**src/rtl/multicycle_control_if.sv**
```systemverilog
// Control-unit bus: instruction/flag inputs, datapath enables and status.
// Optional field: instr_count exists only when CTRL_PERF_EN is defined.
interface multicycle_control_if #(
    parameter int unsigned OP_W  = 3,
    parameter int unsigned CNT_W = 16
);
    logic [OP_W-1:0]  op;
    logic             zero;
    logic             mem_ready;
    logic             sigIRWrite;
    logic             sigPCWrite;
    logic [1:0]       sigPCSrc;
    logic             sigMemRead;
    logic             sigMemWrite;
    logic             sigMemtoReg;
    logic [1:0]       sigALUOp;
    logic             sigALUSrc;
    logic             sigRegWrite;
    logic             sigRegDst;
    logic [2:0]       state_o;
    logic             halted;
    logic             fault;
`ifdef CTRL_PERF_EN
    logic [CNT_W-1:0] instr_count;
`endif

    // Control unit side
    modport master (
`ifdef CTRL_PERF_EN
        output instr_count,
`endif
        input  op, zero, mem_ready,
        output sigIRWrite, sigPCWrite, sigPCSrc, sigMemRead, sigMemWrite,
        output sigMemtoReg, sigALUOp, sigALUSrc, sigRegWrite, sigRegDst,
        output state_o, halted, fault
    );

    // Datapath / memory side
    modport slave (
`ifdef CTRL_PERF_EN
        input  instr_count,
`endif
        output op, zero, mem_ready,
        input  sigIRWrite, sigPCWrite, sigPCSrc, sigMemRead, sigMemWrite,
        input  sigMemtoReg, sigALUOp, sigALUSrc, sigRegWrite, sigRegDst,
        input  state_o, halted, fault
    );
endinterface

```
**src/rtl/multicycle_control.sv**
```systemverilog
// Multi-cycle control unit: FETCH/DECODE/EXEC/MEM/WB sequencing with memory
// handshake, wait-timeout FAULT and absorbing HALT.
// Optional feature macro: CTRL_PERF_EN (retired-instruction counter).
module multicycle_control #(
    parameter int unsigned OP_W        = 3,
    parameter int unsigned WAIT_W      = 4,
    parameter int unsigned MEM_TIMEOUT = 12,
    parameter int unsigned CNT_W       = 16
) (
    input logic                  clk,
    input logic                  reset,
    multicycle_control_if.master bus
);
    typedef enum logic [2:0] {
        FETCH  = 3'd0,
        DECODE = 3'd1,
        EXEC   = 3'd2,
        MEM    = 3'd3,
        WB     = 3'd4,
        HALT   = 3'd5,
        FAULT  = 3'd6
    } stateT;

    localparam logic [2:0] OpAluR   = 3'd0;
    localparam logic [2:0] OpLoad   = 3'd1;
    localparam logic [2:0] OpStore  = 3'd2;
    localparam logic [2:0] OpBranch = 3'd3;
    localparam logic [2:0] OpAluI   = 3'd4;
    localparam logic [2:0] OpJump   = 3'd5;
    localparam logic [2:0] OpNop    = 3'd6;
    localparam logic [2:0] OpHalt   = 3'd7;

    localparam logic [WAIT_W-1:0] TimeoutCnt = WAIT_W'(MEM_TIMEOUT);

    stateT             state, stateNext;
    logic [2:0]        opQ;
    logic [WAIT_W-1:0] waitCnt, waitNext;
    logic              retire;
    logic              irWrite, pcWrite, memRead, memWrite, memtoReg;
    logic              aluSrc, regWrite, regDst;
    logic [1:0]        pcSrc, aluOp;

    // State, latched opcode and memory-wait counter
    always_ff @(posedge clk) begin
        if (reset) begin
            state   <= FETCH;
            opQ     <= 3'd0;
            waitCnt <= '0;
        end else begin
            state   <= stateNext;
            waitCnt <= waitNext;
            if (state == DECODE) begin
                opQ <= bus.op[2:0];
            end
        end
    end

    // Next state, wait-count update and datapath enables
    always_comb begin
        stateNext = state;
        waitNext  = '0;
        retire    = 1'b0;
        irWrite   = 1'b0;
        pcWrite   = 1'b0;
        pcSrc     = 2'b00;
        memRead   = 1'b0;
        memWrite  = 1'b0;
        memtoReg  = 1'b0;
        aluOp     = 2'b00;
        aluSrc    = 1'b0;
        regWrite  = 1'b0;
        regDst    = 1'b0;
        case (state)
            FETCH: begin
                memRead = 1'b1;
                if (bus.mem_ready) begin
                    irWrite   = 1'b1;
                    pcWrite   = 1'b1;
                    stateNext = DECODE;
                end else if (waitCnt == TimeoutCnt) begin
                    stateNext = FAULT;
                end else begin
                    waitNext = waitCnt + WAIT_W'(1);
                end
            end
            DECODE: begin
                case (bus.op[2:0])
                    OpHalt:  stateNext = HALT;
                    OpNop: begin
                        stateNext = FETCH;
                        retire    = 1'b1;
                    end
                    default: stateNext = EXEC;
                endcase
            end
            EXEC: begin
                case (opQ)
                    OpAluR: begin
                        aluOp     = 2'b10;
                        stateNext = WB;
                    end
                    OpAluI: begin
                        aluOp     = 2'b10;
                        aluSrc    = 1'b1;
                        stateNext = WB;
                    end
                    OpLoad, OpStore: begin
                        aluSrc    = 1'b1;
                        stateNext = MEM;
                    end
                    OpBranch: begin
                        aluOp     = 2'b01;
                        pcSrc     = 2'b01;
                        pcWrite   = bus.zero;
                        stateNext = FETCH;
                        retire    = 1'b1;
                    end
                    OpJump: begin
                        pcSrc     = 2'b10;
                        pcWrite   = 1'b1;
                        stateNext = FETCH;
                        retire    = 1'b1;
                    end
                    default: stateNext = FAULT;
                endcase
            end
            MEM: begin
                memRead  = (opQ == OpLoad);
                memWrite = (opQ == OpStore);
                if (bus.mem_ready) begin
                    if (opQ == OpLoad) begin
                        stateNext = WB;
                    end else begin
                        stateNext = FETCH;
                        retire    = 1'b1;
                    end
                end else if (waitCnt == TimeoutCnt) begin
                    stateNext = FAULT;
                end else begin
                    waitNext = waitCnt + WAIT_W'(1);
                end
            end
            WB: begin
                regWrite  = 1'b1;
                memtoReg  = (opQ == OpLoad);
                regDst    = (opQ == OpAluR);
                stateNext = FETCH;
                retire    = 1'b1;
            end
            HALT:    stateNext = HALT;
            FAULT:   stateNext = FAULT;
            default: stateNext = FAULT;
        endcase
    end

    // Outputs are held at zero while reset is asserted
    assign bus.sigIRWrite  = irWrite  & ~reset;
    assign bus.sigPCWrite  = pcWrite  & ~reset;
    assign bus.sigPCSrc    = reset ? 2'b00 : pcSrc;
    assign bus.sigMemRead  = memRead  & ~reset;
    assign bus.sigMemWrite = memWrite & ~reset;
    assign bus.sigMemtoReg = memtoReg & ~reset;
    assign bus.sigALUOp    = reset ? 2'b00 : aluOp;
    assign bus.sigALUSrc   = aluSrc   & ~reset;
    assign bus.sigRegWrite = regWrite & ~reset;
    assign bus.sigRegDst   = regDst   & ~reset;
    assign bus.state_o     = reset ? 3'd0 : state;
    assign bus.halted      = (state == HALT)  & ~reset;
    assign bus.fault       = (state == FAULT) & ~reset;

`ifdef CTRL_PERF_EN
    logic [CNT_W-1:0] instrCount;

    // Retired-instruction counter; retire never fires in HALT or FAULT
    always_ff @(posedge clk) begin
        if (reset) begin
            instrCount <= '0;
        end else if (retire) begin
            instrCount <= instrCount + CNT_W'(1);
        end
    end

    assign bus.instr_count = reset ? '0 : instrCount;
`endif
endmodule

```
**src/flat_wrapper.sv**
```systemverilog
// flat-port wrapper written by rule: the top's interface ports become plain ports
module multicycle_control_flat 
#(
    parameter int unsigned OP_W        = 3,
    parameter int unsigned WAIT_W      = 4,
    parameter int unsigned MEM_TIMEOUT = 12,
    parameter int unsigned CNT_W       = 16
)
  (clk, reset, bus_op, bus_zero, bus_mem_ready, bus_sigIRWrite, bus_sigPCWrite, bus_sigPCSrc, bus_sigMemRead, bus_sigMemWrite, bus_sigMemtoReg, bus_sigALUOp, bus_sigALUSrc, bus_sigRegWrite, bus_sigRegDst, bus_state_o, bus_halted, bus_fault);
  multicycle_control_if #(.OP_W(OP_W), .CNT_W(CNT_W)) bus_i ();
  input logic clk;
  input logic reset;
  input wire logic [$bits(bus_i.op)-1:0] bus_op;
  input wire logic [$bits(bus_i.zero)-1:0] bus_zero;
  input wire logic [$bits(bus_i.mem_ready)-1:0] bus_mem_ready;
  output wire logic [$bits(bus_i.sigIRWrite)-1:0] bus_sigIRWrite;
  output wire logic [$bits(bus_i.sigPCWrite)-1:0] bus_sigPCWrite;
  output wire logic [$bits(bus_i.sigPCSrc)-1:0] bus_sigPCSrc;
  output wire logic [$bits(bus_i.sigMemRead)-1:0] bus_sigMemRead;
  output wire logic [$bits(bus_i.sigMemWrite)-1:0] bus_sigMemWrite;
  output wire logic [$bits(bus_i.sigMemtoReg)-1:0] bus_sigMemtoReg;
  output wire logic [$bits(bus_i.sigALUOp)-1:0] bus_sigALUOp;
  output wire logic [$bits(bus_i.sigALUSrc)-1:0] bus_sigALUSrc;
  output wire logic [$bits(bus_i.sigRegWrite)-1:0] bus_sigRegWrite;
  output wire logic [$bits(bus_i.sigRegDst)-1:0] bus_sigRegDst;
  output wire logic [$bits(bus_i.state_o)-1:0] bus_state_o;
  output wire logic [$bits(bus_i.halted)-1:0] bus_halted;
  output wire logic [$bits(bus_i.fault)-1:0] bus_fault;
  assign bus_i.op = bus_op;
  assign bus_i.zero = bus_zero;
  assign bus_i.mem_ready = bus_mem_ready;
  assign bus_sigIRWrite = bus_i.sigIRWrite;
  assign bus_sigPCWrite = bus_i.sigPCWrite;
  assign bus_sigPCSrc = bus_i.sigPCSrc;
  assign bus_sigMemRead = bus_i.sigMemRead;
  assign bus_sigMemWrite = bus_i.sigMemWrite;
  assign bus_sigMemtoReg = bus_i.sigMemtoReg;
  assign bus_sigALUOp = bus_i.sigALUOp;
  assign bus_sigALUSrc = bus_i.sigALUSrc;
  assign bus_sigRegWrite = bus_i.sigRegWrite;
  assign bus_sigRegDst = bus_i.sigRegDst;
  assign bus_state_o = bus_i.state_o;
  assign bus_halted = bus_i.halted;
  assign bus_fault = bus_i.fault;
  multicycle_control #(.OP_W(OP_W), .WAIT_W(WAIT_W), .MEM_TIMEOUT(MEM_TIMEOUT), .CNT_W(CNT_W)) u_core (.clk(clk), .reset(reset), .bus(bus_i));
endmodule
```
**config.mk**
```make
export PLATFORM = ihp-sg13g2
export DESIGN_NAME = multicycle_control_flat
export DESIGN_NICKNAME = d
export VERILOG_FILES = /design/src/rtl/multicycle_control_if.sv /design/src/rtl/multicycle_control.sv /design/src/flat_wrapper.sv
export SDC_FILE = /design/constraint.sdc
export NUM_CORES = 1
export LEC_CHECK = 0
export BUFFER_PORTS_ARGS = -buffer_cell sg13g2_buf_2
export CORE_AREA = 18 18 81 84
export CTS_CLUSTER_SIZE = 5
export DETAILED_ROUTE_END_ITERATION = 7
export DIE_AREA = 0 0 99 102
export SETUP_SLACK_MARGIN = 0.15
export SLEW_MARGIN = 20
export SYNTH_ARGS = -nofsm -noshare
export SYNTH_HDL_FRONTEND = slang
export SYNTH_SLANG_ARGS = --single-unit
```
**constraint.sdc**
```tcl
create_clock -name clk -period 1.7 [get_ports clk]
set_input_delay 0.085 -clock clk [delete_from_list [all_inputs] [get_ports clk]]
set_output_delay 0.085 -clock clk [all_outputs]
set_load 0.01 [all_outputs]
```
**ihp-sg13g2_excerpts/config.mk**
```make
# Excerpt of ihp-sg13g2/config.mk
# A value set with ?= is a default, which the design's own settings replace.
export DONT_USE_CELLS += \
sg13g2_lgcp_1 \
sg13g2_sighold \
sg13g2_slgcp_1 \
sg13g2_dfrbp_2
export IO_PLACER_V ?= Metal2
export IO_PLACER_H ?= Metal3
export CORE_MARGIN ?= 17.5
export PLACE_DENSITY ?= 0.65
export MIN_ROUTING_LAYER    ?= Metal2
export MAX_ROUTING_LAYER    ?= Metal5
```
**ihp-sg13g2_excerpts/tech.lef**
```lef
# Excerpt of ihp-sg13g2/lef/sg13g2_tech.lef
LAYER Metal2
  TYPE ROUTING ;
  DIRECTION VERTICAL ;
  PITCH 0.48 ;
  WIDTH 0.20 ;
END Metal2
LAYER Metal3
  TYPE ROUTING ;
  DIRECTION HORIZONTAL ;
  PITCH 0.42 ;
  WIDTH 0.20 ;
END Metal3
LAYER Metal4
  TYPE ROUTING ;
  DIRECTION VERTICAL ;
  PITCH 0.48 ;
  WIDTH 0.20 ;
END Metal4
LAYER Metal5
  TYPE ROUTING ;
  DIRECTION HORIZONTAL ;
  PITCH 0.42 ;
  WIDTH 0.20 ;
END Metal5
# Excerpt of ihp-sg13g2/lef/sg13g2_stdcell.lef
SITE CoreSite
  CLASS CORE ;
  SIZE 0.48 BY 3.78 ;
END CoreSite
```
**ihp-sg13g2_excerpts/setRC.tcl**
```tcl
# Excerpt of ihp-sg13g2/setRC.tcl
# Resistance in kohm and capacitance in pF, per um of wire. Final timing uses extracted values instead.
set_layer_rc -layer Metal2 -resistance 2.53519E-03 -capacitance 1.69121E-04
set_layer_rc -layer Metal3 -resistance 1.54329E-03 -capacitance 1.82832E-04
set_layer_rc -layer Metal4 -resistance 6.31424E-04 -capacitance 1.66454E-04
set_layer_rc -layer Metal5 -resistance 6.84051E-04 -capacitance 8.57431E-05
set_wire_rc -signal -resistance 2.07259E-03 -capacitance 1.73072E-04
set_wire_rc -clock -resistance 2.48603E-03 -capacitance 1.44812E-04
```
**ihp-sg13g2_excerpts/cells.lib**
```liberty
/* Excerpt of the cell library that the flow read, with its values unchanged. It holds, for a
   selection of cell families, the type with the most total area after synthesis of run 1. Some
   cells of the worst setup path after layout of run 1 are included. Delay tables are given for some
   arcs of that path, cut to the rows and columns near its slews and loads. Further tables are
   examples, with their first few index points only. Everything else is left out. */
/* ihp-sg13g2/lib/sg13g2_stdcell_typ_1p20V_25C.lib */
library (sg13g2_stdcell_typ_1p20V_25C) {
  delay_model : table_lookup;
  capacitive_load_unit (1,pf);
  leakage_power_unit : "1pW";
  time_unit : "1ns";
  voltage_unit : "1V";
  nom_temperature : 25;
  nom_voltage : 1.2;
  operating_conditions (sg13g2_stdcell_typ_1p20V_25C) {
    process : 1;
    temperature : 25;
    voltage : 1.2;
  }
  power_lut_template (POWER_7x7ds1) {
    variable_1 : input_transition_time;
    variable_2 : total_output_net_capacitance;
  }
  lu_table_template (TIMING_DELAY_7x7ds1) {
    variable_1 : input_net_transition;
    variable_2 : total_output_net_capacitance;
  }
  power_lut_template (passive_POWER_7x1ds1) {
    variable_1 : input_transition_time;
  }
  cell (sg13g2_buf_1) {
    area : 7.2576;
    pin (X) {
      direction : "output";
      function : "A";
      timing () {
        related_pin : "A";
        timing_sense : positive_unate;
        timing_type : combinational;
        cell_fall (TIMING_DELAY_7x7ds1) {
          index_1 ("0.0186, 0.0966, 0.174");
          index_2 ("0.001, 0.0234, 0.039");
          values ( \
            "0.0526983, 0.107891, 0.142774", \
            "0.0854813, 0.142136, 0.177085", \
            "0.105421, 0.163464, 0.198522" \
          );
        }
      }
    }
    pin (A) {
      direction : "input";
      capacitance : 0.00226339;
    }
  }
  cell (sg13g2_buf_2) {
    area : 9.072;
    pin (X) {
      direction : "output";
      function : "A";
      timing () {
        related_pin : "A";
        timing_sense : positive_unate;
        timing_type : combinational;
        cell_rise (TIMING_DELAY_7x7ds1) {
          index_1 ("0.0186, 0.0966, 0.174, 0.3294");
          index_2 ("0.001, 0.0468");
          values ( \
            "0.0560683, 0.126202", \
            "0.0935084, 0.164723", \
            "0.117733, 0.190429", \
            "0.152792, 0.229717" \
          );
        }
      }
    }
    pin (A) {
      direction : "input";
      capacitance : 0.00261926;
    }
  }
  cell (sg13g2_buf_8) {
    area : 23.5872;
    cell_leakage_power : 692.69;
    pin (X) {
      direction : "output";
      function : "A";
    }
    pin (A) {
      direction : "input";
      capacitance : 0.00856578;
    }
  }
  cell (sg13g2_dfrbpq_1) {
    area : 48.9888;
    cell_leakage_power : 510.516;
    pin (Q) {
      direction : "output";
      function : "IQ";
      timing () {
        related_pin : "CLK";
        timing_sense : non_unate;
        timing_type : rising_edge;
        cell_fall (TIMING_DELAY_7x7ds1) {
          index_1 ("0.0186, 0.0966");
          index_2 ("0.001, 0.0234, 0.039");
          values ( \
            "0.154285, 0.209118, 0.243731", \
            "0.191894, 0.246853, 0.281603" \
          );
        }
      }
    }
    pin (CLK) {
      direction : "input";
      capacitance : 0.00276968;
      internal_power () {
        rise_power (passive_POWER_7x1ds1) {
          index_1 ("0.0186, 0.0966");
          values ( \
            "0.0110468, 0.0106605" \
          );
        }
      }
    }
    pin (D) {
      direction : "input";
      capacitance : 0.00141962;
    }
    pin (RESET_B) {
      direction : "input";
      capacitance : 0.00508666;
    }
    ff (IQ,IQN) {
      clear : "RESET_B'";
      clocked_on : "CLK";
      next_state : "D";
    }
  }
  cell (sg13g2_nand2_1) {
    area : 7.2576;
    pin (Y) {
      direction : "output";
      function : "!(A*B)";
      timing () {
        related_pin : "A";
        timing_sense : negative_unate;
        timing_type : combinational;
        cell_fall (TIMING_DELAY_7x7ds1) {
          index_1 ("0.0966, 0.174, 0.3294");
          index_2 ("0.001, 0.0234");
          values ( \
            "0.0529312, 0.165599", \
            "0.0657727, 0.201198", \
            "0.083334, 0.257155" \
          );
        }
      }
    }
    pin (A) {
      direction : "input";
      capacitance : 0.00288593;
    }
    pin (B) {
      direction : "input";
      capacitance : 0.00297812;
    }
  }
  cell (sg13g2_nor2_1) {
    area : 7.2576;
    cell_leakage_power : 82.9235;
    pin (Y) {
      direction : "output";
      function : "!(A+B)";
      internal_power () {
        related_pin : "B";
        rise_power (POWER_7x7ds1) {
          index_1 ("0.0186, 0.0966, 0.174");
          index_2 ("0.001, 0.0234");
          values ( \
            "0.00214703, 0.00254861", \
            "0.00206685, 0.00230515", \
            "0.00221496, 0.00228389" \
          );
        }
      }
    }
    pin (A) {
      direction : "input";
      capacitance : 0.00304068;
    }
    pin (B) {
      direction : "input";
      capacitance : 0.00291906;
    }
  }
  cell (sg13g2_nor4_1) {
    area : 10.8864;
    pin (Y) {
      direction : "output";
      function : "!(A+B+C+D)";
      timing () {
        related_pin : "D";
        timing_sense : negative_unate;
        timing_type : combinational;
        cell_rise (TIMING_DELAY_7x7ds1) {
          index_1 ("0.0186, 0.0966");
          index_2 ("0.001, 0.0234");
          values ( \
            "0.0712824, 0.340684", \
            "0.0957404, 0.36616" \
          );
        }
      }
    }
    pin (A) {
      direction : "input";
      capacitance : 0.00298675;
    }
    pin (B) {
      direction : "input";
      capacitance : 0.003003;
    }
    pin (C) {
      direction : "input";
      capacitance : 0.00297233;
    }
    pin (D) {
      direction : "input";
      capacitance : 0.00283259;
    }
  }
  cell (sg13g2_o21ai_1) {
    area : 9.072;
    cell_leakage_power : 126.64;
    pin (Y) {
      direction : "output";
      function : "!((A1+A2)*B1)";
    }
    pin (A1) {
      direction : "input";
      capacitance : 0.00337155;
    }
    pin (A2) {
      direction : "input";
      capacitance : 0.0033406;
    }
    pin (B1) {
      direction : "input";
      capacitance : 0.00320963;
    }
  }
}
```
---- After elaboration in Yosys (flattened, before gate mapping) ----
Cells that the tools add are included.
storage, ports and cells
  logic and storage cells ................. 63
  output and inout bits ................... 17
  bits of input ports ..................... 7
  register bits after elaboration ......... 10
cells by class
  $add $sub $neg .......................... 1
  reduce and logical (&&, ||, !) cells .... 8
  bitwise logic cells ..................... 12
  equal/unequal tests ..................... 14
  muxes and demuxes ....................... 25
operators by type and width
  cell                 number
  $eq 3x3->1 const B   7
  $pmux 3 s6           1
  $mux 3               5
  $eq 3x2->1 const B   4
  $and 1x1->1          10
  $pmux 3 s3           1
  $mux 1               8
  $mux 2               4
  $pmux 2 s2           2
  $reduce_or 2->1      4
  $eq 3x1->1 const B   2
  $logic_not 3->1      2
  $pmux 1 s2           3
  $pmux 3 s2           1
  $add 4x1->4 const B  1
  $eq 4x4->1 const B   1
  $reduce_or 4->1      1
  $reduce_or 3->1      1
  $not 1->1            2

---- Longest topological paths before layout ----
Gate-level depths: netlist of run 1.
  word-level depth ........................ 5
  mapped depth ............................ 5
  gate-level depth less buffers ........... 4

---- Least setup slack after synthesis of run 1 ----
No wires, ideal clock.
  path type ............................... register to output
  start ................................... register u_core.state[2]
  end ..................................... output port bus_sigPCSrc[0]
  data required time ...................... 1.615 ns
  path buffers ............................ 1
  arrival time ............................ 0.783 ns
  stages on the path, launching flop included .. 5
  slack ................................... 0.832 ns
  cells stage by stage .................... dfrbpq_1 -> nand2b_2 -> or3_1 -> nor3_1 -> buf_1
on the way
  longest elaborated chain between the ends .. 3
ends and longest elaborated chain
  what                      line                       source
  start: declaration        multicycle_control.sv:35   stateT state, stateNext;
  start signal: assignment  multicycle_control.sv:50   state <= stateNext;
  $eq 3x2->1                multicycle_control.sv:73   case (state)
  $mux 2                    multicycle_control.sv:73
  $mux 2                    multicycle_control.sv:159  assign bus.sigPCSrc = reset ? 2'b00 : pcSrc;
  end: declaration          flat_wrapper.sv:18         output wire logic [$bits(bus_i.sigPCSrc)-1:0] bus_sigPCSrc;
No other way between the ends.

---- Worst setup path in the final report of run 1 ----
  start ................................... register u_core.state[0]
  end ..................................... output port bus_sigRegDst
on the way
  longest elaborated chain between the ends .. 3
ends and longest elaborated chain
  what              line                       source
  $eq 3x3->1        multicycle_control.sv:73
  $mux 1            multicycle_control.sv:73
  $and 1x1->1       multicycle_control.sv:166  assign bus.sigRegDst = regDst & ~reset;
  end: declaration  flat_wrapper.sv:25         output wire logic [$bits(bus_i.sigRegDst)-1:0] bus_sigRegDst;
No other way between the ends.

---- The excerpt's cells in the synthesized netlist of run 1 ----
instances and area
  cell              number  area of all instances (µm²)
  dfrbpq_1          10      489.9
  nor2_1            18      130.6
  buf_8             4       94.3
  o21ai_1           10      90.7
  nand2_1           8       58.1
  nor4_1            2       21.8
  buf_2             1       9.1
  buf_1             1       7.3
  other types (21)  58      616.9
  all cells         112     1518.7

---- Worst setup path after layout of run 1, arc by arc ----
Loads are pin plus wire capacitance. Wire resistance can move a delay away from a plain table lookup.
launch
  path type ............................... register to output
  clock arrival at the launching flip-flop .. 0.1580 ns
arcs
  cell      arc       edges         input wire delay (ns)  input slew (ns)  load (pF)  arc delay (ns)  output arrival (ns)
  dfrbpq_1  CLK to Q  rise to fall  0.0000                 0.0545           0.0351     0.2523          0.4103
  buf_1     A to X    fall to fall  0.0005                 0.1129           0.0275     0.1557          0.5665
  nor2_1    B to Y    fall to rise  0.0003                 0.0917           0.0132     0.1353          0.7022
  nand2_1   A to Y    rise to fall  0.0002                 0.1310           0.0104     0.1102          0.8126
  nor4_1    D to Y    fall to rise  0.0000                 0.0864           0.0043     0.1325          0.9452
  buf_2     A to X    rise to rise  0.0000                 0.1376           0.0145     0.1275          1.0727
end of the path
  arrival time ............................ 1.0730 ns
  data required time ...................... 1.6150 ns
  slack ................................... 0.5420 ns

==> results of run 1 <==
## sequential cells by signal, summed over array words and instances (netlist names)
name,flops
u_core.opQ,3
u_core.state,3
u_core.waitCnt,4
## layer usage
layer / up-vias / track usage (%) / routed length (microns)
Metal1: 439 / - / -
Metal4: 0 / 0 / 52
Metal3: 13 / 6.06 / 1330
Metal5: - / 0 / 0
Metal2: 357 / 11.7 / 1630
## layout by cell type, fill, tap and decap left out
cell	count
o21ai_1	10
nand2b_1	2
nor3_2	2
nand2b_2	6
or4_2	1
and3_1	1
nor2_2	1
nand3_1	5
nor4_1	2
and4_1	1
nor3_1	5
inv_1	10
buf_1	6
dfrbpq_1	10
or2_2	1
a221oi_1	3
a21oi_1	5
xor2_1	2
or3_1	1
nor2_1	18
and2_1	2
xnor2_1	3
nor2b_1	4
mux2_2	1
nand2_1	8
buf_2	26
tiehi	10
a21o_1	1
## worst reg2reg max path, stage delays in order (launching register included)
cell	delay (ps)
dfrbpq_1	270
buf_1	180
nand2b_2	130
and4_1	170
o21ai_1	120
nor2_1	80
## cell type report
type,count,share of cell area (%)
multi-input combinational,85,48.9
clock buffer,3,1.55
tie,10,4.14
sequential,10,28.0
timing repair buffer,29,14.4
inverter,10,3.11
## logic make-up (layout without fill, tap and decap cells)
logic type      after synthesis  count (layout)  share of synthesized area, %
simple gates                 60              60                          37.6
compound gates               19              19                          12.7
buf+inv                      16              42                          10.9
flops                        10              10                          32.3
xor+xnor                      5               5                          4.78
other cells                   1              10                         0.478
mux                           1               1                          1.31
## worst min-delay path by stage
stage                     startpoint                         end  slack, ps
final                      bus_op[0]  u_core.opQ[0]$_SDFFE_PP0P_        110
after global routing       bus_op[0]  u_core.opQ[0]$_SDFFE_PP0P_         90
after CTS                  bus_op[0]  u_core.opQ[0]$_SDFFE_PP0P_        100
after detailed placement   bus_op[0]  u_core.opQ[0]$_SDFFE_PP0P_        280
after global placement     bus_op[0]  u_core.opQ[0]$_SDFFE_PP0P_        270
after floorplan            bus_op[0]  u_core.opQ[0]$_SDFFE_PP0P_        190
## metrics by stage
step	power [W]	utilization, %
global placement	0.000736	43.0
finish	0.000819	43.7
global route	0.000879	43.7
CTS	0.000826	43.7
floorplan	0.000695	-
detailed placement	0.000740	43.0
## power groups by stage
stage	registers, W	logic, W	clock network, W
after floorplan	0.000411	0.000284	0
after global placement	0.000430	0.000305	0
after detailed placement	0.000432	0.000308	0
after CTS	0.000426	0.000310	0.0000909
after global routing	0.000434	0.000346	0.0000987
final	0.000426	0.000309	0.0000837
==> results.toml, run 1 <==
[routing]
viasPerCell = 5.50
wl_microns = 3010
drc = 0
drtIter0Drc = 64
first_pass_iters = 4
wire_per_inst_microns = 20.5
vias = 809
antenna_left = 0

[cells_and_area]
multiInputGateArea_sq_um = 856
fillCellCount = 265
layout.nets = 156
area_growth_syn_to_layout_pct = 15.4
drive_gt1_share_pct = 25.9
final_area_sq_um = 1750
fin_cells = 147
seqCellArea_sq_um = 490
antenna-diode-count = 0

[clocking]
clkLatencyLatePin_ps = 160
root_buffer = "buf_2"
htree_levels = 1
post-cts-setup-buffers = 0
cts_inserted_buffers = 3
cts_buffer_depth = 2
cts_resized = 0
cts_num_sinks = 10
tritoncts = "built"
ctsHoldBuffers = 0
clkTransAtPathRegs_ps = 50

[logic_synthesis]
ys.warnings.count = 1
yosysTopAreaCellShare_pct = 32.3
ys_seq_area_share_pct = 32.3
avgSynthCellArea_sq_um = 13.6
synthMostInstantiatedCell = "nor2_1"
syn_area_sq_um = 1520
syn-instance-count = 112
synthTopCellsByArea = "dfrbpq_1 32%, nor2_1 8.6%, buf_8 6.2%"
yosys.area.top_type = "dfrbpq_1"
synth_seq_cells = 10
synth-main-ff-cell = "dfrbpq_1"
synthTopCellsByCount = "18 x nor2_1, 10 x dfrbpq_1, 10 x inv_1, 10 x o21ai_1, 8 x nand2_1"
ys_types = 29

[grt]
grt_overflow = 0
grt_max_degree = 9
grt.total_usage_pct = 4.29
grt_pass1_vias = 838
grt_pass1_wl_microns = 4850
antenna_found_initial = 0

[critical_path]
cp.depth = 5
path_max_fanout = 8
startpoint_type = "register"
reg2reg_to = "u_core.waitCnt[0]$_SDFF_PP0_"
cp_cell_sequence = "buf_1, nor2_1, nand2_1, nor4_1, buf_2"
crit_slowest_cell = "dfrbpq_1"
rr_worst_depth = 5
critical_path_class = "register to primary output"
rrSetupSlack_ps = 630
crit_end = "bus_sigRegDst"
critPathBufInv = 2
cp_top_family = "simple AND/OR/NAND/NOR gates"
r2r-start = "u_core.state[0]$_SDFF_PP0_"
crit_path_end_kind = "primary output"
slowest_delay_ps = 250
cp.required_ps = 1620
crit_start = "u_core.state[0]$_SDFF_PP0_"
crit_arrival_ps = 1070

[placed_design]
dp_hpwl_microns = 2480
io_buffers = 23
preCtsSetupSlack_ps = 644
globalplace.congestion = 0.449
postPlaceCellArea_sq_um = 1730
post-place-cells = 144

[power_and_ir_drop]
p_comb_share_pct = 37.7
p_switching_w = 0.000260
clockPowerShare_pct = 10.2
ir_drop_mv = 1.91
switching_share_pct = 31.8
p_leak_nw = 145
p_seq_share_pct = 52.0
p_int_w = 0.000558
power_density_nw_per_um2 = 467

[sta]
slew_headroom_pct = 92.0
period_needed_ps = 1160
final.setup.tns_ps = 0
maxSlewViolCount = 0
skew_ps = 3.46
tightest_slew_ps = 201
clock.fmax_ghz = 0.864
grt_setup_unrepaired = "false"
whs_ps = 108
finalSetupViolCount = 0
fin_ws_ps = 542
finalCritPeriodShare_pct = 68.1
finalHoldViolations = 0
drv_fanout = 0

[floorplan]
die_area_sq_um = 10100
rows = 17
die_x_microns = 99
start_util_pct = 37.9
core_sq_um = 4010
n_tap_cell = 0
die_y_microns = 102
ios = 24

[worst_hold_path]
whs_path_depth = 3
hp-class = "primary input to register"

[outcome]
status = "finished, final reports clean"

[run]
drv_cap = 0
(Power assumes the default switching activity.)
==> run 2: changes to the inputs <==
--- a/config.mk
+++ b/config.mk
@@ -5,6 +5,7 @@
 export SDC_FILE = /design/constraint.sdc
 export NUM_CORES = 1
 export LEC_CHECK = 0
+export ABC_AREA = 1
 export BUFFER_PORTS_ARGS = -buffer_cell sg13g2_buf_2
 export CORE_AREA = 18 18 81 84
 export CTS_CLUSTER_SIZE = 5
==> constraint.sdc (replaced) <==
create_clock -name clk -period 1 [get_ports clk]
set_input_delay 0.05 -clock clk [delete_from_list [all_inputs] [get_ports clk]]
set_output_delay 0.05 -clock clk [all_outputs]
set_load 0.01 [all_outputs]
==> results.toml, run 2 <==
[outcome]
status = "complete, but fails checks"
violations = "negative setup slack"

[routing]
viasPerCell = 5.23
drtIter0Drc = 93
vias = 973
wire_per_inst_microns = 18.9
drc = 0
wl_microns = 3520
first_pass_iters = 4
antenna_left = 0

[sta]
whs_ps = 105
clock.fmax_ghz = 0.977
finalHoldViolations = 0
finalCritPeriodShare_pct = 102
final.setup.tns_ps = -32.4
period_needed_ps = 1020
tightest_slew_ps = 142
slew_headroom_pct = 94.3
skew_ps = 4.21
fin_ws_ps = -23.1
maxSlewViolCount = 0
grt_setup_unrepaired = "true"
finalSetupViolCount = 2
drv_fanout = 0

[logic_synthesis]
yosys.area.top_type = "dfrbpq_1"
syn_area_sq_um = 1400
yosysTopAreaCellShare_pct = 34.9
avgSynthCellArea_sq_um = 11.7
ys_seq_area_share_pct = 34.9
ys_types = 23
synth-main-ff-cell = "dfrbpq_1"
ys.warnings.count = 1
synth_seq_cells = 10
synthTopCellsByArea = "dfrbpq_1 35%, nand2_1 11%, nor2_1 7.8%"
syn-instance-count = 120
synthMostInstantiatedCell = "nand2_1"
synthTopCellsByCount = "22 x nand2_1, 17 x inv_1, 15 x nor2_1, 10 x a21oi_1, 10 x dfrbpq_1"

[critical_path]
rrSetupSlack_ps = 10
critical_path_class = "register to primary output"
reg2reg_to = "u_core.state[2]$_SDFF_PP0_"
startpoint_type = "register"
cp.required_ps = 950
crit_arrival_ps = 970
crit_end = "bus_sigALUSrc"
r2r-start = "u_core.state[0]$_SDFF_PP0_"
rr_worst_depth = 10
crit_start = "u_core.opQ[0]$_SDFFE_PP0P_"
path_max_fanout = 4
crit_path_end_kind = "primary output"

[grt]
grt_pass1_wl_microns = 5150
grt_max_degree = 9
grt_overflow = 0
grt_pass1_vias = 845
antenna_found_initial = 0
grt.total_usage_pct = 4.63

[cells_and_area]
largest_reg_flops = 4
layout.nets = 195
seqCellArea_sq_um = 501
area_growth_syn_to_layout_pct = 47.5
multiInputGateArea_sq_um = 818
reg_top3 = "u_core.waitCnt (4), u_core.opQ (3), u_core.state (3)"
fin_cells = 186
fillCellCount = 261
antenna-diode-count = 0
final_common_cell = "buf_2"
drive_gt1_share_pct = 41.9
top_register = "u_core.waitCnt"
final_util_pct = 51.7
final_cell_mix = "32 x buf_2, 25 x buf_1, 17 x nand2_1"

[floorplan]
core_sq_um = 4010
rows = 17
die_x_microns = 99
die_y_microns = 102
ios = 24
n_tap_cell = 0
die_area_sq_um = 10100
start_util_pct = 35.0

[power_and_ir_drop]
ir_drop_mv = 4.89
p_leak_nw = 130
power_density_nw_per_um2 = 516

[clocking]
tritoncts = "built"
htree_levels = 1
cts_buffer_depth = 2
root_buffer = "buf_2"
cts_num_sinks = 10
cts_inserted_buffers = 3
clkTransAtPathRegs_ps = 60
clkLatencyLatePin_ps = 160
ctsHoldBuffers = 0

[placed_design]
dp_hpwl_microns = 2380
preCtsSetupSlack_ps = 113
post-place-cells = 150
io_buffers = 23
globalplace.congestion = 0.454

[worst_hold_path]
hp-class = "primary input to register"

[run]
drv_cap = 0
run 2: kinds of logic (layout without fill, tap and decap cells):
family | Yosys count | count (layout) | share of synthesized area, %
other | 1 | 10 | 0.517
and+or+nand+nor | 66 | 66 | 40.4
xor gates and xnor gates | 1 | 1 | 1.03
DFF | 10 | 10 | 34.9
AOI/OAI and AO/OA | 17 | 17 | 11.4
buffers and inverters | 25 | 82 | 11.8
run 2: final cells by class:
type	instances	area share [%]
multi-input cells	84	39.5
flip-flops and latches	10	24.2
repair buffers	56	23.7
inverters	23	7.79
tie cells	10	3.50
clock buffers	3	1.31
run 2: worst min path at each step:
stage	from	depth (start not counted)	to	slack (ps)
final	bus_op[0]	3	u_core.opQ[0]$_SDFFE_PP0P_	100
after global routing	bus_op[0]	3	u_core.opQ[0]$_SDFFE_PP0P_	90
after CTS	bus_op[0]	3	u_core.opQ[0]$_SDFFE_PP0P_	90
after detailed placement	u_core.waitCnt[0]$_SDFF_PP0_	1	u_core.waitCnt[0]$_SDFF_PP0_	260
after global placement	u_core.waitCnt[0]$_SDFF_PP0_	1	u_core.waitCnt[0]$_SDFF_PP0_	260
after floorplan	bus_op[0]	2	u_core.opQ[0]$_SDFFE_PP0P_	190
run 2: per-layer routing:
metal	vias to the layer above	global-route usage, %	share of wire [%]	wire (microns)
Metal1	503	-	-	-
Metal2	434	12.2	55	1930
Metal3	36	6.87	42	1470
Metal4	0	0	3.5	124
Metal5	-	0	0	0
run 2: timing repair:
item                                    CTS  global route
endpoints found under the setup margin   19            24
setup buffers                            19            14
pin swaps                                 8             8
cloned                                    0             0
resized for setup                        16            23
run 2: report_power, final:
part	switching, W	internal (W)
clock	0.0000855	0.0000599
combinational	0.000182	0.000129
sequential	0.0000246	0.000587
run 2: metrics by stage:
stage               area, sq um  total power [W]
global placement           1660         0.000814
detailed placement         1660         0.000816
floorplan                  1470         0.000752
global route               2070          0.00112
finish                     2070          0.00107
CTS                        1880          0.00101
run 2: critical path, stage by stage (launching register included):
cell and delay [ps]:
dfrbpq_2 210, inv_4 40, nor2_2 60, nand2_2 100, a21oi_1 140, inv_1 50
a21oi_1 90, buf_2 120
==> run 3: changes to the inputs <==
--- a/config.mk
+++ b/config.mk
@@ -5,7 +5,6 @@
 export SDC_FILE = /design/constraint.sdc
 export NUM_CORES = 1
 export LEC_CHECK = 0
-export ABC_AREA = 1
 export BUFFER_PORTS_ARGS = -buffer_cell sg13g2_buf_2
 export CORE_AREA = 18 18 81 84
 export CTS_CLUSTER_SIZE = 5
@@ -16,3 +15,4 @@
 export SYNTH_ARGS = -nofsm -noshare
 export SYNTH_HDL_FRONTEND = slang
 export SYNTH_SLANG_ARGS = --single-unit
+export TNS_END_PERCENT = 50
==> results.toml, run 3 (synthesized netlist as in run 1, its figures left out) <==
[clocking]
tritoncts = "built"
cts_inserted_buffers = 3
cts_buffer_depth = 2
root_buffer = "buf_2"
htree_levels = 1
clkTransAtPathRegs_ps = 60
clkLatencyLatePin_ps = 160
cts_num_sinks = 10

[routing]
antenna_left = 0
wl_microns = 3430
viasPerCell = 5.44
drc = 0
vias = 908
first_pass_iters = 4
drtIter0Drc = 68
wire_per_inst_microns = 20.5

[power_and_ir_drop]
power_density_nw_per_um2 = 797
ir_drop_mv = 5.07
power_w = 0.00161
p_leak_nw = 131

[cells_and_area]
top_register = "u_core.waitCnt"
drive_gt1_share_pct = 40.1
final_common_cell = "buf_2"
layout.nets = 176
reg_top3 = "u_core.waitCnt (4), u_core.opQ (3), u_core.state (3)"
antenna-diode-count = 0
final_util_pct = 50.5
area_growth_syn_to_layout_pct = 33.2
final_cell_mix = "31 x buf_2, 18 x buf_1, 11 x nor2_1"
largest_reg_flops = 4

[grt]
grt_overflow = 0
grt.total_usage_pct = 4.66
grt_max_degree = 8
grt_pass1_vias = 883
grt_busiest_layer = "Metal2"
metal3_usage_pct = 6.24
antenna_found_initial = 0
metal2_usage_pct = 13.1
grt.metal4_usage_pct = 0
grt_pass1_wl_microns = 5250

[critical_path]
crit_path_end_kind = "primary output"
rr_worst_depth = 6
critical_path_class = "register to primary output"
path_max_fanout = 4
startpoint_type = "register"
crit_arrival_ps = 900
rrSetupSlack_ps = 90
cp.required_ps = 950

[floorplan]
die_x_microns = 99
core_sq_um = 4010
die_area_sq_um = 10100
rows = 17
die_y_microns = 102
ios = 24
start_util_pct = 37.9
n_tap_cell = 0

[placed_design]
globalplace.congestion = 0.436
dp_hpwl_microns = 2540
io_buffers = 23

[run]
drv_cap = 0

[sta]
tightest_slew_ps = 189
skew_ps = 2.68
slew_headroom_pct = 92.5
grt_setup_unrepaired = "true"
clock.fmax_ghz = 1.05
finalCritPeriodShare_pct = 94.9
finalSetupViolCount = 0
maxSlewViolCount = 0
period_needed_ps = 949
drv_fanout = 0
finalHoldViolations = 0

[outcome]
status = "finished, final reports clean"

[worst_hold_path]
whs_path_depth = 2
hp-class = "primary input to register"
-- run 3: worst paths after layout --
check / from / end
setup / recovery: u_core.state[2]$_SDFF_PP0_ / bus_sigPCWrite
hold / removal: reset / u_core.state[1]$_SDFF_PP0_
setup reg to reg: u_core.state[2]$_SDFF_PP0_ / u_core.state[0]$_SDFF_PP0_
hold reg to reg: u_core.waitCnt[0]$_SDFF_PP0_ / u_core.waitCnt[0]$_SDFF_PP0_
-- run 3: timing repair --
item                       4_1_cts  5_1_grt
setup buffers                   14        3
resized for setup               17       12
hold buffers                     0        0
pin swaps                        6        7
setup endpoints to repair       22       24
-- run 3: critical path, stage by stage, from the launching register on --
cell      delay (ps)
dfrbpq_2         200
nand2b_2         140
nor3_2           120
nand2_2           80
o21ai_1           90
buf_2            110
-- run 3: where the power goes --
part / switching [W] / internal, W
combinational: 0.000391 / 0.000366
sequential: 0.0000582 / 0.000653
clock: 0.0000832 / 0.0000597
-- run 3: layer usage --
metal | routed length, microns | vias up
Metal4 | 154 | 0
Metal1 | - | 479
Metal5 | 0 | -
Metal2 | 1890 | 402
Metal3 | 1380 | 27
-- run 3: area by class of cell --
cell class,instances,area (sq um)
fill,246,1990
multi-input combinational,85,929
sequential,10,501
timing repair buffer,49,437
tie,10,72.6
inverter,10,56.2
clock buffer,3,27.2
-- run 3: metrics by stage --
step / cell area (sq um) / TNS, ps / std cells / hold WS, ps / worst slack [ps]
after floorplan: 1580 / 0 / 121 / 154 / 167
after detailed placement: 1750 / 0 / 147 / 227 / 77.9
after global routing: 2020 / -9.30 / 167 / 59.3 / -5.77
after CTS: 1940 / 0 / 164 / 48.8 / 42.2
final: 2020 / 0 / 167 / 60.3 / 50.7
after global placement: 1750 / 0 / 147 / 221 / 95.1
